<file path="src/rtl/mult_div_unit.sv">
// Iterative multiply/divide unit: shift-add multiply and restoring divide, one bit per clock.
// HI/LO are written once per operation, in the sign-fix cycle after the last iteration.
module mult_div_unit #(
  parameter int unsigned WIDTH = 32
) (
  input  logic             clk,
  input  logic             reset,
  input  logic             start,
  input  logic [1:0]       op,
  input  logic [WIDTH-1:0] ReadData1,
  input  logic [WIDTH-1:0] ReadData2,
  output logic             busy,
  output logic             done,
  output logic [WIDTH-1:0] HI,
  output logic [WIDTH-1:0] LO,
  output logic             div_by_zero
);

  localparam int unsigned CW = (WIDTH > 1) ? $clog2(WIDTH) : 1;
  localparam logic [CW-1:0] LAST = CW'(WIDTH - 1);

  localparam logic [1:0] IDLE = 2'd0;
  localparam logic [1:0] RUN  = 2'd1;
  localparam logic [1:0] FIX  = 2'd2;

  logic [1:0]       state_q,   state_d;
  logic [CW-1:0]    count_q,   count_d;
  logic             is_div_q,  is_div_d;
  logic             sgn_quo_q, sgn_quo_d;
  logic             sgn_rem_q, sgn_rem_d;
  logic             dbz_q,     dbz_d;
  logic [WIDTH-1:0] opb_q,     opb_d;
  logic [WIDTH-1:0] hacc_q,    hacc_d;
  logic [WIDTH-1:0] lacc_q,    lacc_d;
  logic             done_q,    done_d;
  logic             dbzo_q,    dbzo_d;
  logic [WIDTH-1:0] hi_q,      hi_d;
  logic [WIDTH-1:0] lo_q,      lo_d;

  logic             a_neg, b_neg, rem_ge;
  logic [WIDTH-1:0] a_mag, b_mag, rem_diff;
  logic [WIDTH:0]   rem_s, sum;
  logic [2*WIDTH-1:0] prod, prod_neg;

  assign busy        = (state_q != IDLE);
  assign done        = done_q;
  assign HI          = hi_q;
  assign LO          = lo_q;
  assign div_by_zero = dbzo_q;

  always_comb begin
    state_d   = state_q;
    count_d   = count_q;
    is_div_d  = is_div_q;
    sgn_quo_d = sgn_quo_q;
    sgn_rem_d = sgn_rem_q;
    dbz_d     = dbz_q;
    opb_d     = opb_q;
    hacc_d    = hacc_q;
    lacc_d    = lacc_q;
    done_d    = 1'b0;
    dbzo_d    = dbzo_q;
    hi_d      = hi_q;
    lo_d      = lo_q;

    // Operand magnitudes (signed ops only) and per-iteration datapath values
    a_neg    = op[0] & ReadData1[WIDTH-1];
    b_neg    = op[0] & ReadData2[WIDTH-1];
    a_mag    = a_neg ? -ReadData1 : ReadData1;
    b_mag    = b_neg ? -ReadData2 : ReadData2;
    rem_s    = {hacc_q, lacc_q[WIDTH-1]};
    rem_ge   = (rem_s >= {1'b0, opb_q});
    rem_diff = rem_s[WIDTH-1:0] - opb_q;
    sum      = {1'b0, hacc_q} + (lacc_q[0] ? {1'b0, opb_q} : (WIDTH+1)'(0));
    prod     = {hacc_q, lacc_q};
    prod_neg = -prod;

    case (state_q)
      IDLE: begin
        if (start) begin
          state_d   = RUN;
          count_d   = '0;
          is_div_d  = op[1];
          sgn_quo_d = a_neg ^ b_neg;
          sgn_rem_d = a_neg;
          dbz_d     = op[1] & (ReadData2 == '0);
          hacc_d    = '0;
          opb_d     = op[1] ? b_mag : a_mag;
          lacc_d    = op[1] ? a_mag : b_mag;
        end
      end
      RUN: begin
        if (is_div_q) begin
          hacc_d = rem_ge ? rem_diff : rem_s[WIDTH-1:0];
          lacc_d = {lacc_q[WIDTH-2:0], rem_ge};
        end else begin
          {hacc_d, lacc_d} = {sum, lacc_q[WIDTH-1:1]};
        end
        count_d = count_q + CW'(1);
        if (count_q == LAST) state_d = FIX;
      end
      FIX: begin
        // Quotient is forced to all ones on divide-by-zero; the remainder already equals A
        if (is_div_q) begin
          lo_d = dbz_q ? '1 : (sgn_quo_q ? -lacc_q : lacc_q);
          hi_d = sgn_rem_q ? -hacc_q : hacc_q;
        end else begin
          {hi_d, lo_d} = sgn_quo_q ? prod_neg : prod;
        end
        dbzo_d  = dbz_q;
        done_d  = 1'b1;
        state_d = IDLE;
      end
      default: state_d = IDLE;
    endcase
  end

  always_ff @(posedge clk) begin
    if (reset) begin
      state_q   <= IDLE;
      count_q   <= '0;
      is_div_q  <= 1'b0;
      sgn_quo_q <= 1'b0;
      sgn_rem_q <= 1'b0;
      dbz_q     <= 1'b0;
      opb_q     <= '0;
      hacc_q    <= '0;
      lacc_q    <= '0;
      done_q    <= 1'b0;
      dbzo_q    <= 1'b0;
      hi_q      <= '0;
      lo_q      <= '0;
    end else begin
      state_q   <= state_d;
      count_q   <= count_d;
      is_div_q  <= is_div_d;
      sgn_quo_q <= sgn_quo_d;
      sgn_rem_q <= sgn_rem_d;
      dbz_q     <= dbz_d;
      opb_q     <= opb_d;
      hacc_q    <= hacc_d;
      lacc_q    <= lacc_d;
      done_q    <= done_d;
      dbzo_q    <= dbzo_d;
      hi_q      <= hi_d;
      lo_q      <= lo_d;
    end
  end

endmodule

</file>
<file path="config.mk">
export PLATFORM = asap7
export DESIGN_NAME = mult_div_unit
export DESIGN_NICKNAME = d
export VERILOG_FILES = /design/src/rtl/mult_div_unit.sv
export SDC_FILE = /design/constraint.sdc
export NUM_CORES = 1
export LEC_CHECK = 0
export CAP_MARGIN = 20
export CORE_UTILIZATION = 44
export CORNER = BC
export DETAILED_ROUTE_END_ITERATION = 7
export DONT_BUFFER_PORTS = 1
export PLACE_DENSITY = 0.62
export SLEW_MARGIN = 0
export SYNTH_ARGS = -nofsm -noshare
export SYNTH_HDL_FRONTEND = slang
export SYNTH_SLANG_ARGS = --single-unit
export TNS_END_PERCENT = 30
</file>
<file path="constraint.sdc">
# times in ps, capacitances in fF
create_clock -name clk -period 405 [get_ports clk]
set_clock_uncertainty 10 [all_clocks]
set_input_delay 60.75 -clock clk [delete_from_list [all_inputs] [get_ports clk]]
set_output_delay 60.75 -clock clk [all_outputs]
set_load 0.5 [all_outputs]
</file>
==> results.md, run 1 <==
- Fin util: 0.461
- Routed Antenna Nets: 0
- Final hold vios: 0
- Fillers: 3086
- DP Cell Count: 2390
- DP Area: 265 µm²
- Seq pwr share: 0.288
- Fraction of layout cells with a size suffix above 1: 0.409
- Placement Setup Slack: 27.4 ps
- Status: finished, final reports clean
- Core area: 596 µm²
- Hpwl dp: 5950 µm
- Final routed DRC violation total: 0
- Power density over the cells: 9520 nW/µm²
- Maximum vdd ir drop: 4620 µV
- WL M3: 3720 µm
- Most common cell after layout, fill and taps aside: XNOR2x2
- Setup crit end kind: register
- Total GRT Usage: 0.131
- Mapped Cells: 2309
- WL M2: 2930 µm
- ANT cells: 0
- Slew HR: 0.441
- Die Y: 26.6 µm
- Die ar.: 706 µm²
- PnR Total Power: 2.62 mW
- Cts repair resizes: 0
- Synth Warn #: 1
- Hold Path Class: in2reg
- Crit path DAT: 424 ps
- Register bit total from synthesis: 173
- NumNets Final: 2317
- M4 wire len: 971 µm
- Internal: 1.69 mW
- RSZ-0062 raised after global routing: no
- Port bufs: 0
- Asr flop ratio synth: 0
- Switching pwr: 924 µW
- Mapped Avg Cell Area: 0.115 µm²
- Pleak: 203 nW
- Fmax: 2590 MHz
- Global placement routability congestion: 0.634
- Synthesized area: 266 µm²
- Final Max Slew Viols: 0
- Worst setup SP type: register
- Fin Setup TNS: 0 ps
- Dominant synthesized flop cell: DFFHQNx1
- Final worst-path cycle share: 0.955
- Layout Cells excl Fill: 2439
- Slew at the pin with the worst max-slew slack: 179 ps
- Clk pwr share: 0.298
- Netlist cell types: 38
- GRT overflow: 0
- Initial Util: 0.446
- Hold WS: 3.06 ps
- Largest net degree at the start of global routing: 92
- Vias in the first global route: 18900
- Switching Share: 0.353
- Final worst setup slack: 18.4 ps
- Vias per cell: 8.97
- First-pass GRT wire length: 11300 µm
- I/O pins: 136
- Final setup viols: 0
- Sequential cell area fraction in the yosys report: 0.190
- Iter 0 DRT Violations: 584
- CP required: 443 ps
- Max-Cap Viols: 0
- CP max FO: 23
- Clock slew seen by the registers of the worst setup and hold paths: 13 ps
- Total Wirelength: 7880 µm
- H-tree level count: 4
- Area growth from synthesis to layout: 3.48%
- CTS tree: done
- Die W: 26.6 µm
- Tmin final: 387 ps
- Most frequent cells in the layout: XNOR2x2 (213), AO21x1 (201), INVx1 (199)
- Synth Net Count: 2380
- DR top layer: M6
- Avg WL per Cell: 3.23 µm
- Combinational group share of total power: 0.414
- CTS max path bufs: 2
- Router iterations before antenna repair: 4
- DR vias: 21900
- Total setup buffers inserted after CTS: 0
- Std cell rows: 90
- Clock sink count: 173
- Total CTS buffers: 17
- Design area: 275 µm²
- CTS Root Cell: BUFx8
- Later-pin clock latency in the skew report: 69 ps
- Critical path class: reg2reg
-- cell usage after synthesis, drive strengths merged (3+ instances only) --
library cell	n	share of area
AOI211	23	0.015
OA22	3	0.0016
OR2	70	0.023
NAND2	146	0.048
NOR3	5	0.0030
OR4	28	0.011
AND3	88	0.029
OA31	5	0.0041
AND5	11	0.0048
AO22	17	0.0084
AO221	62	0.034
AND4	45	0.017
AO32	36	0.016
INV	199	0.033
AO21	201	0.066
AOI221	6	0.0046
OR5	18	0.0079
AO222	6	0.0040
AND2	181	0.060
MAJ	33	0.016
AOI21	25	0.011
NOR2	96	0.032
OA21	125	0.048
OAI21	42	0.018
XNOR2	213	0.13
AO211	4	0.0035
NAND3	3	0.0018
BUF	189	0.052
OR3	103	0.034
OAI22	6	0.0033
OA211	113	0.050
DFFHQN	173	0.19
XOR2	26	0.016
-- cells by family (layout without fill, tap and decap cells) --
kind of cell,after synthesis,count (layout),synth area share
AND/OR/NAND/NOR,794,794,0.271
buffers and inverters,388,338,0.0847
flip-flops,173,173,0.190
adder cells (fa/ha/maj),35,35,0.0178
XOR/XNOR,239,239,0.144
AO/OA/AOI/OAI,680,680,0.292
-- power groups by stage --
| stage | sequential, mW | combinational (mW) | clock, mW |
|---|---|---|---|
| global route | 0.755 | 1.11 | 0.802 |
| global placement | 0.771 | 1.05 | 0 |
| finish | 0.753 | 1.08 | 0.780 |
| floorplan | 0.743 | 0.974 | 0 |
| CTS | 0.752 | 1.07 | 0.781 |
| detailed placement | 0.772 | 1.05 | 0 |
-- critical path, cell delays in order, from the launching register on --
cell and delay (ps):
DFFHQNx2 61, BUFx6f 27, BUFx6f 25, BUFx3 29, NOR2x1 11, XNOR2x2 34
AND2x2 25, AO21x1 17, AO21x1 16, AOI21x1 14, NOR2x1 9, OA21x2 17
OR5x1 38, OAI22x1 14
-- layout make-up --
type | instances | area, µm² | share of cell area
multi-input combinational | 1748 | 193 | 0.701
sequential | 173 | 50.5 | 0.184
timing repair buffer | 107 | 9.35 | 0.0340
inverter | 199 | 8.70 | 0.0317
clock buffer | 21 | 5.89 | 0.0214
tap | 180 | 5.25 | 0.0191
clock inverter | 11 | 2.51 | 0.00913
-- per-layer routing --
layer  vias up  GRT usage
M7           -          0
M6           0          0
M5           4     0.0311
M4         196     0.0418
M3        1528      0.258
M2       12200      0.305
M1        7974          -
-- final timing paths --
path / from / endpoint / slack (ps) / cells after the start
worst max-delay path: lacc_q[0] / hacc_q[29] / 18 / 13
worst min-delay path: ReadData1[26] / opb_q[26] / 3 / 2
worst max register to register: lacc_q[0] / hacc_q[29] / 18 / 13
worst min register to register: count_q[4] / state_q[1] / 37 / 2
-- flip-flops by register name, indices dropped and copies added, names as in the netlist --
register,cells
HI,32
LO,32
hacc_q,32
lacc_q,32
opb_q,32
count_q,5
state_q,2
dbz_q,1
div_by_zero,1
done,1
is_div_q,1
sgn_quo_q,1
sgn_rem_q,1
-- timing repair --
action	4_1_cts	5_1_grt
endpoints found under the hold margin	14	4
hold buffers	15	2
endpoints found under the setup margin	0	0
Power figures use the tool's default switching activity.
==> run 2: changes to the inputs <==
- CAP_MARGIN: 20 -> 40
- CORE_MARGIN: unset -> 2
==> run 2 against run 1 <==
Via count fell by 1.2%. Flip-flop and latch count did not move. Critical endpoint unchanged. Critical path depth did not move. First-iteration DRC count fell by 0.68%. Final cell count fell by 0.74%. Non-clock buffer count fell by 18. Routed wire length fell by 2.2%. Sequential power barely moved. Worst setup slack improved by 9.6 ps. Register-to-register slack improved by 9.6 ps. Critical path type unchanged.
==> results.md, run 2 (synthesis results as in run 1) <==
- WL M3: 3660 µm (-1.5%)
- First-pass GRT wire length: 11100 µm (-2.0%)
- Std cell rows: 90 (unchanged)
- Hold buffers post-CTS: 0 (-15)
- NumNets Final: 2299 (-0.78%)
- Initial Util: 0.447 (+0.000984)
- RSZ-0062 raised after global routing: no
- PnR Total Power: 2.64 mW (+0.89%)
- Tmin final: 377 ps (-9.57 ps)
- Slowest CP cell: DFFHQNx2
- Port bufs: 0 (unchanged)
- Vias in the first global route: 18400 (-2.3%)
- Maximum vdd ir drop: 4810 µV (+4.3%)
- Die W: 28.6 µm (+7.5%)
- Core area: 594 µm² (-0.22%)
- Final routed DRC violation total: 0 (unchanged)
- Fraction of layout cells with a size suffix above 1: 0.405 (-0.00474)
- H-tree level count: 4 (unchanged)
- Slew at the pin with the worst max-slew slack: 273 ps (+94.1 ps)
- Hpwl dp: 6010 µm (+1.1%)
- Avg WL per Cell: 3.18 µm (-1.4%)
- Hold Path Class: in2reg
- Worst path most repeated cell: BUFx6f
- Pleak: 203 nW (about the same)
- CTS tree: done
- M4 wire len: 845 µm (-13%)
- Final setup viols: 0 (unchanged)
- GRT overflow: 0 (unchanged)
- Router iterations before antenna repair: 4 (unchanged)
- Crit-path max cell delay: 60 ps (about the same)
- Final hold vios: 0 (unchanged)
- Crit path DAT: 419 ps (-6 ps)
- Status: finished, final reports clean
- DR vias: 21600 (-1.2%)
- Largest net degree at the start of global routing: 92 (unchanged)
- Fin Setup TNS: 0 ps (unchanged)
- ANT cells: 0 (unchanged)
- Critical path class: reg2reg
- Final Max Slew Viols: 0 (unchanged)
- Total setup buffers inserted after CTS: 0 (unchanged)
- Area growth from synthesis to layout: 3.54% (about the same)
- Power density over the cells: 9600 nW/µm² (+0.84%)
- Total GRT Usage: 0.109 (-0.0220)
- Fmax: 2650 MHz (+2.5%)
- Fin util: 0.462 (+0.00129)
- Later-pin clock latency in the skew report: 67 ps (about the same)
- Final worst-path cycle share: 0.931 (-0.0236)
- CP required: 447 ps (+4 ps)
- Total Wirelength: 7710 µm (-2.2%)
- CTS max path bufs: 2 (unchanged)
- Clock slew seen by the registers of the worst setup and hold paths: 14 ps (about the same)
- WL M2: 2880 µm (-1.7%)
- Most common cell after layout, fill and taps aside: XNOR2x2
- Cts repair resizes: 0 (unchanged)
- Iter 0 DRT Violations: 580 (-0.68%)
- Clock sink count: 173 (unchanged)
- CP max FO: 27 (+17%)
- Global placement routability congestion: 0.625 (-1.4%)
- Vias per cell: 8.93 (-0.44%)
- Die Y: 28.6 µm (+7.5%)
- Die ar.: 816 µm² (+16%)
- Most frequent cells in the layout: XNOR2x2 (213), AO21x1 (201), INVx1 (199)
- CP Cell Sequence: BUFx6f -> BUFx6f -> BUFx6f -> NOR2x1 -> XNOR2x2 -> AND2x2 -> AO21x1 -> AO21x1 -> AOI21x1 -> NOR2x1 -> OA21x2 -> OR5x1 -> OAI22x1
- I/O pins: 136 (unchanged)
- Max-Cap Viols: 0 (unchanged)
- Routed Antenna Nets: 0 (unchanged)
- Setup crit end kind: register
- CTS Root Cell: BUFx8
- Worst setup SP type: register
- Slew HR: 0.147 (-0.294)
- Total CTS buffers: 17 (unchanged)
- DR top layer: M6
## run 2: changes by cell type in the layout (fill, tap and decap cells not counted), sizes merged
cell / delta
INV: -1
CKINVDC: +4
BUF: -21
## run 2: metrics by stage
step | setup WS [ps] | instances | hold WS, ps | area [µm²]
final | 28.0 | 2421 | 7.49 | 275
after global routing | 23.9 | 2421 | 2.50 | 275
after detailed placement | 28.6 | 2389 | 38.7 | 265
after global placement | 31.0 | 2388 | 38.0 | 265
after CTS | 48.6 | 2421 | 0.857 | 275
after floorplan | 2.30 | 2309 | 32.6 | 266
## run 2: routing by layer
metal / up-vias / GRT usage
M1: 7938 / -
M2: 11900 / 0.248
M3: 1555 / 0.214
M4: 188 / 0.0332
M5: 4 / 0.0327
M6: 0 / 0
M7: - / 0
## run 2: power by group
part / internal (mW) / total, mW / switching (mW)
clock: 0.441 / 0.817 / 0.376
combinational: 0.555 / 1.07 / 0.517
sequential: 0.694 / 0.751 / 0.0564
total: 1.69 / 2.64 / 0.949
## run 2: final cells by class
class | instances | area [µm²]
Clock buffer | 18 | 5.54
Clock inverter | 14 | 4.05
Tap cell | 180 | 5.25
Multi-Input combinational cell | 1748 | 193
Sequential cell | 173 | 50.5
Fill cell | 3022 | 320
Inverter | 199 | 8.70
Timing Repair Buffer | 89 | 8.31
## run 2: final timing paths
kind | start | to | slack (ps) | depth (start not counted)
worst min-delay path | op[0] | sgn_quo_q | 7 | 2
worst min register to register | HI[18] | HI[18] | 39 | 2
worst max register to register | lacc_q[0] | hacc_q[29] | 28 | 13
worst max-delay path | lacc_q[0] | hacc_q[29] | 28 | 13
## run 2: worst max-delay path, delay by kind of cell (launching register included)
| kind | cells | cell delay, ps |
|---|---|---|
| flip-flops | 1 | 60 |
| AND/OR/NAND/NOR | 4 | 80 |
| XOR/XNOR | 1 | 33 |
| AO/OA/AOI/OAI | 5 | 77 |
| buffers and inverters | 3 | 78 |
==> run 3: changes to the inputs <==
- PLACE_DENSITY: 0.62 -> 0.6
- clock period: 405 -> 360 ps (I/O delays scaled with it)
==> run 3 against run 2 <==
Die area stayed put. Clock-buffer cell count is 1 higher. Non-clock buffer count is 62 higher. Power is 14% higher. Worst setup slack worse by 29 ps. Critical path type unchanged. Critical path depth stayed put. The run now ends with negative setup slack unresolved. Design area is 2.1% higher. Register-to-register slack worse by 29 ps. Combinational power is 18% higher.
==> results.md, run 3 (synthesis results as in run 1) <==
- Crit path from: lacc_q[0]
- Hold path depth: 2 (unchanged)
- CTS Root Cell: BUFx8
- Global placement routability congestion: 0.644 (+3.0%)
- Largest net degree at the start of global routing: 92 (unchanged)
- Die ar.: 816 µm² (unchanged)
- Total CTS buffers: 17 (unchanged)
- Most common cell after layout, fill and taps aside: XNOR2x2
- ANT cells: 0 (unchanged)
- Final setup viols: 1 (+1)
- Die Y: 28.6 µm (unchanged)
- Std cell rows: 90 (unchanged)
- Hpwl dp: 6180 µm (+2.8%)
- Total Wirelength: 7940 µm (+3.0%)
- Fin util: 0.472 (+0.00959)
- Clock sink count: 173 (unchanged)
- Vias in the first global route: 18900 (+2.2%)
- Design area: 281 µm² (+2.1%)
- Vias per cell: 8.91 (-0.15%)
- Core area: 594 µm² (unchanged)
- NumNets Final: 2361 (+2.7%)
- H-tree level count: 4 (unchanged)
- Iter 0 DRT Violations: 523 (-9.8%)
- Max-Cap Viols: 0 (unchanged)
- Fraction of layout cells with a size suffix above 1: 0.421 (+0.0165)
- GRT overflow: 0 (unchanged)
- Critical path class: reg2reg
- Placement Setup Slack: 5.46 ps (-23.2 ps)
- Worst r2r dst: hacc_q[20]
- Worst setup endpoint: hacc_q[20]
- DP Area: 270 µm² (+1.6%)
- I/O pins: 136 (unchanged)
- Final worst-path cycle share: 1.00 (+0.0716)
- Setup crit end kind: register
- Final hold vios: 0 (unchanged)
- Total GRT Usage: 0.112 (+0.00372)
- CTS tree: done
- Crit path DAT: 407 ps (-12 ps)
- Worst r2r src: lacc_q[0]
- Port bufs: 0 (unchanged)
- Die W: 28.6 µm (unchanged)
- First-pass GRT wire length: 11400 µm (+3.2%)
- Reg-to-reg slack, setup: -0.9 ps (-29 ps)
- Maximum vdd ir drop: 7150 µV (+49%)
- Later-pin clock latency in the skew report: 67 ps (about the same)
- Hold WS: 3.63 ps (-3.86 ps)
- Final worst setup slack: -0.907 ps (-28.9 ps)
- Router iterations before antenna repair: 4 (unchanged)
- CP max FO: 38 (+41%)
- Worst setup SP type: register
- DR vias: 22100 (+2.4%)
- Hold Path Class: in2reg
- Power density over the cells: 10700 nW/µm² (+12%)
- Avg WL per Cell: 3.20 µm (+0.46%)
- Fmax: 2770 MHz (+4.5%)
- Final routed DRC violation total: 0 (unchanged)
- Slew at the pin with the worst max-slew slack: 137 ps (-136 ps)
- Status: finished, violations left
- Initial Util: 0.447 (unchanged)
- Violated checks: negative setup slack
- Routed Antenna Nets: 0 (unchanged)
- Tmin final: 361 ps (-16.1 ps)
- Fin Setup TNS: -0.907 ps (-0.907 ps)
- Final Max Slew Viols: 0 (unchanged)
- Most frequent cells in the layout: XNOR2x2 (213), AO21x1 (201), INVx1 (198)
- RSZ-0062 raised after global routing: no
- Area growth from synthesis to layout: 5.69%
- Slew HR: 0.571 (+0.425)
- CTS max path bufs: 2 (unchanged)
- Clock slew seen by the registers of the worst setup and hold paths: 14 ps (about the same)
- CP required: 406 ps (-41 ps)
- Pleak: 210 nW (+3.5%)
- Reg2reg path depth: 13 (unchanged)
-- run 3: how the worst min path moves through the flow --
stage                       to  slack [ps]           from
floorplan            lacc_q[4]          33      lacc_q[4]
global placement        HI[18]          38         HI[18]
detailed placement  lacc_q[20]          39     lacc_q[20]
CTS                  opb_q[17]         0.6          op[1]
global route         opb_q[18]         0.6  ReadData1[18]
finish               opb_q[18]           4  ReadData1[18]
-- run 3: report_power, final --
part	switching, mW	internal (mW)	total, mW	leakage, nW
registers	0.0512	0.781	0.832	28.3
clock network	0.406	0.512	0.918	7.52
logic	0.608	0.650	1.26	174
-- run 3: what timing repair did --
action / 4_1_cts / 5_1_grt
resized for setup: 0 / 9
setup buffers: 0 / 2
hold buffers: 9 / 0
endpoints found under the hold margin: 66 / 0
endpoints found under the setup margin: 0 / 8
-- run 3: per-stage QoR --
step / cells / power, mW
after floorplan: 2309 / 1.94
after global placement: 2439 / 2.07
after detailed placement: 2439 / 2.08
after CTS: 2480 / 3.00
after global routing: 2483 / 3.08
final: 2483 / 3.01
-- run 3: critical path, stage by stage (launching register included) --
cell      delay (ps)
DFFHQNx2          51
BUFx10            26
BUFx6f            31
NOR2x1             9
XNOR2x2           27
BUFx3             16
NAND2x1           16
OAI22x1           13
NAND2x1           16
INVx1             11
OR3x1             28
OR2x2             21
AO33x2            26
AO21x1            16
-- run 3: layout make-up --
| class | count | area, µm² |
|---|---|---|
| tap | 180 | 5.25 |
| inverter | 199 | 8.73 |
| clock inverter | 13 | 3.59 |
| sequential | 173 | 50.5 |
| timing repair buffer | 151 | 14.1 |
| clock buffer | 19 | 5.86 |
| fill | 3097 | 314 |
| multi-input combinational | 1748 | 193 |
-- run 3: routing by layer --
metal / vias to the layer above / track usage / wire [µm] / part of all wire
M1: 8062 / - / - / -
M2: 12300 / 0.258 / 2870 / 0.36
M3: 1583 / 0.220 / 3730 / 0.47
M4: 217 / 0.0350 / 1000 / 0.13
M5: 6 / 0.0325 / 319 / 0.040
M6: 0 / 0 / 14 / 0.0018
M7: - / 0 / 0 / 0
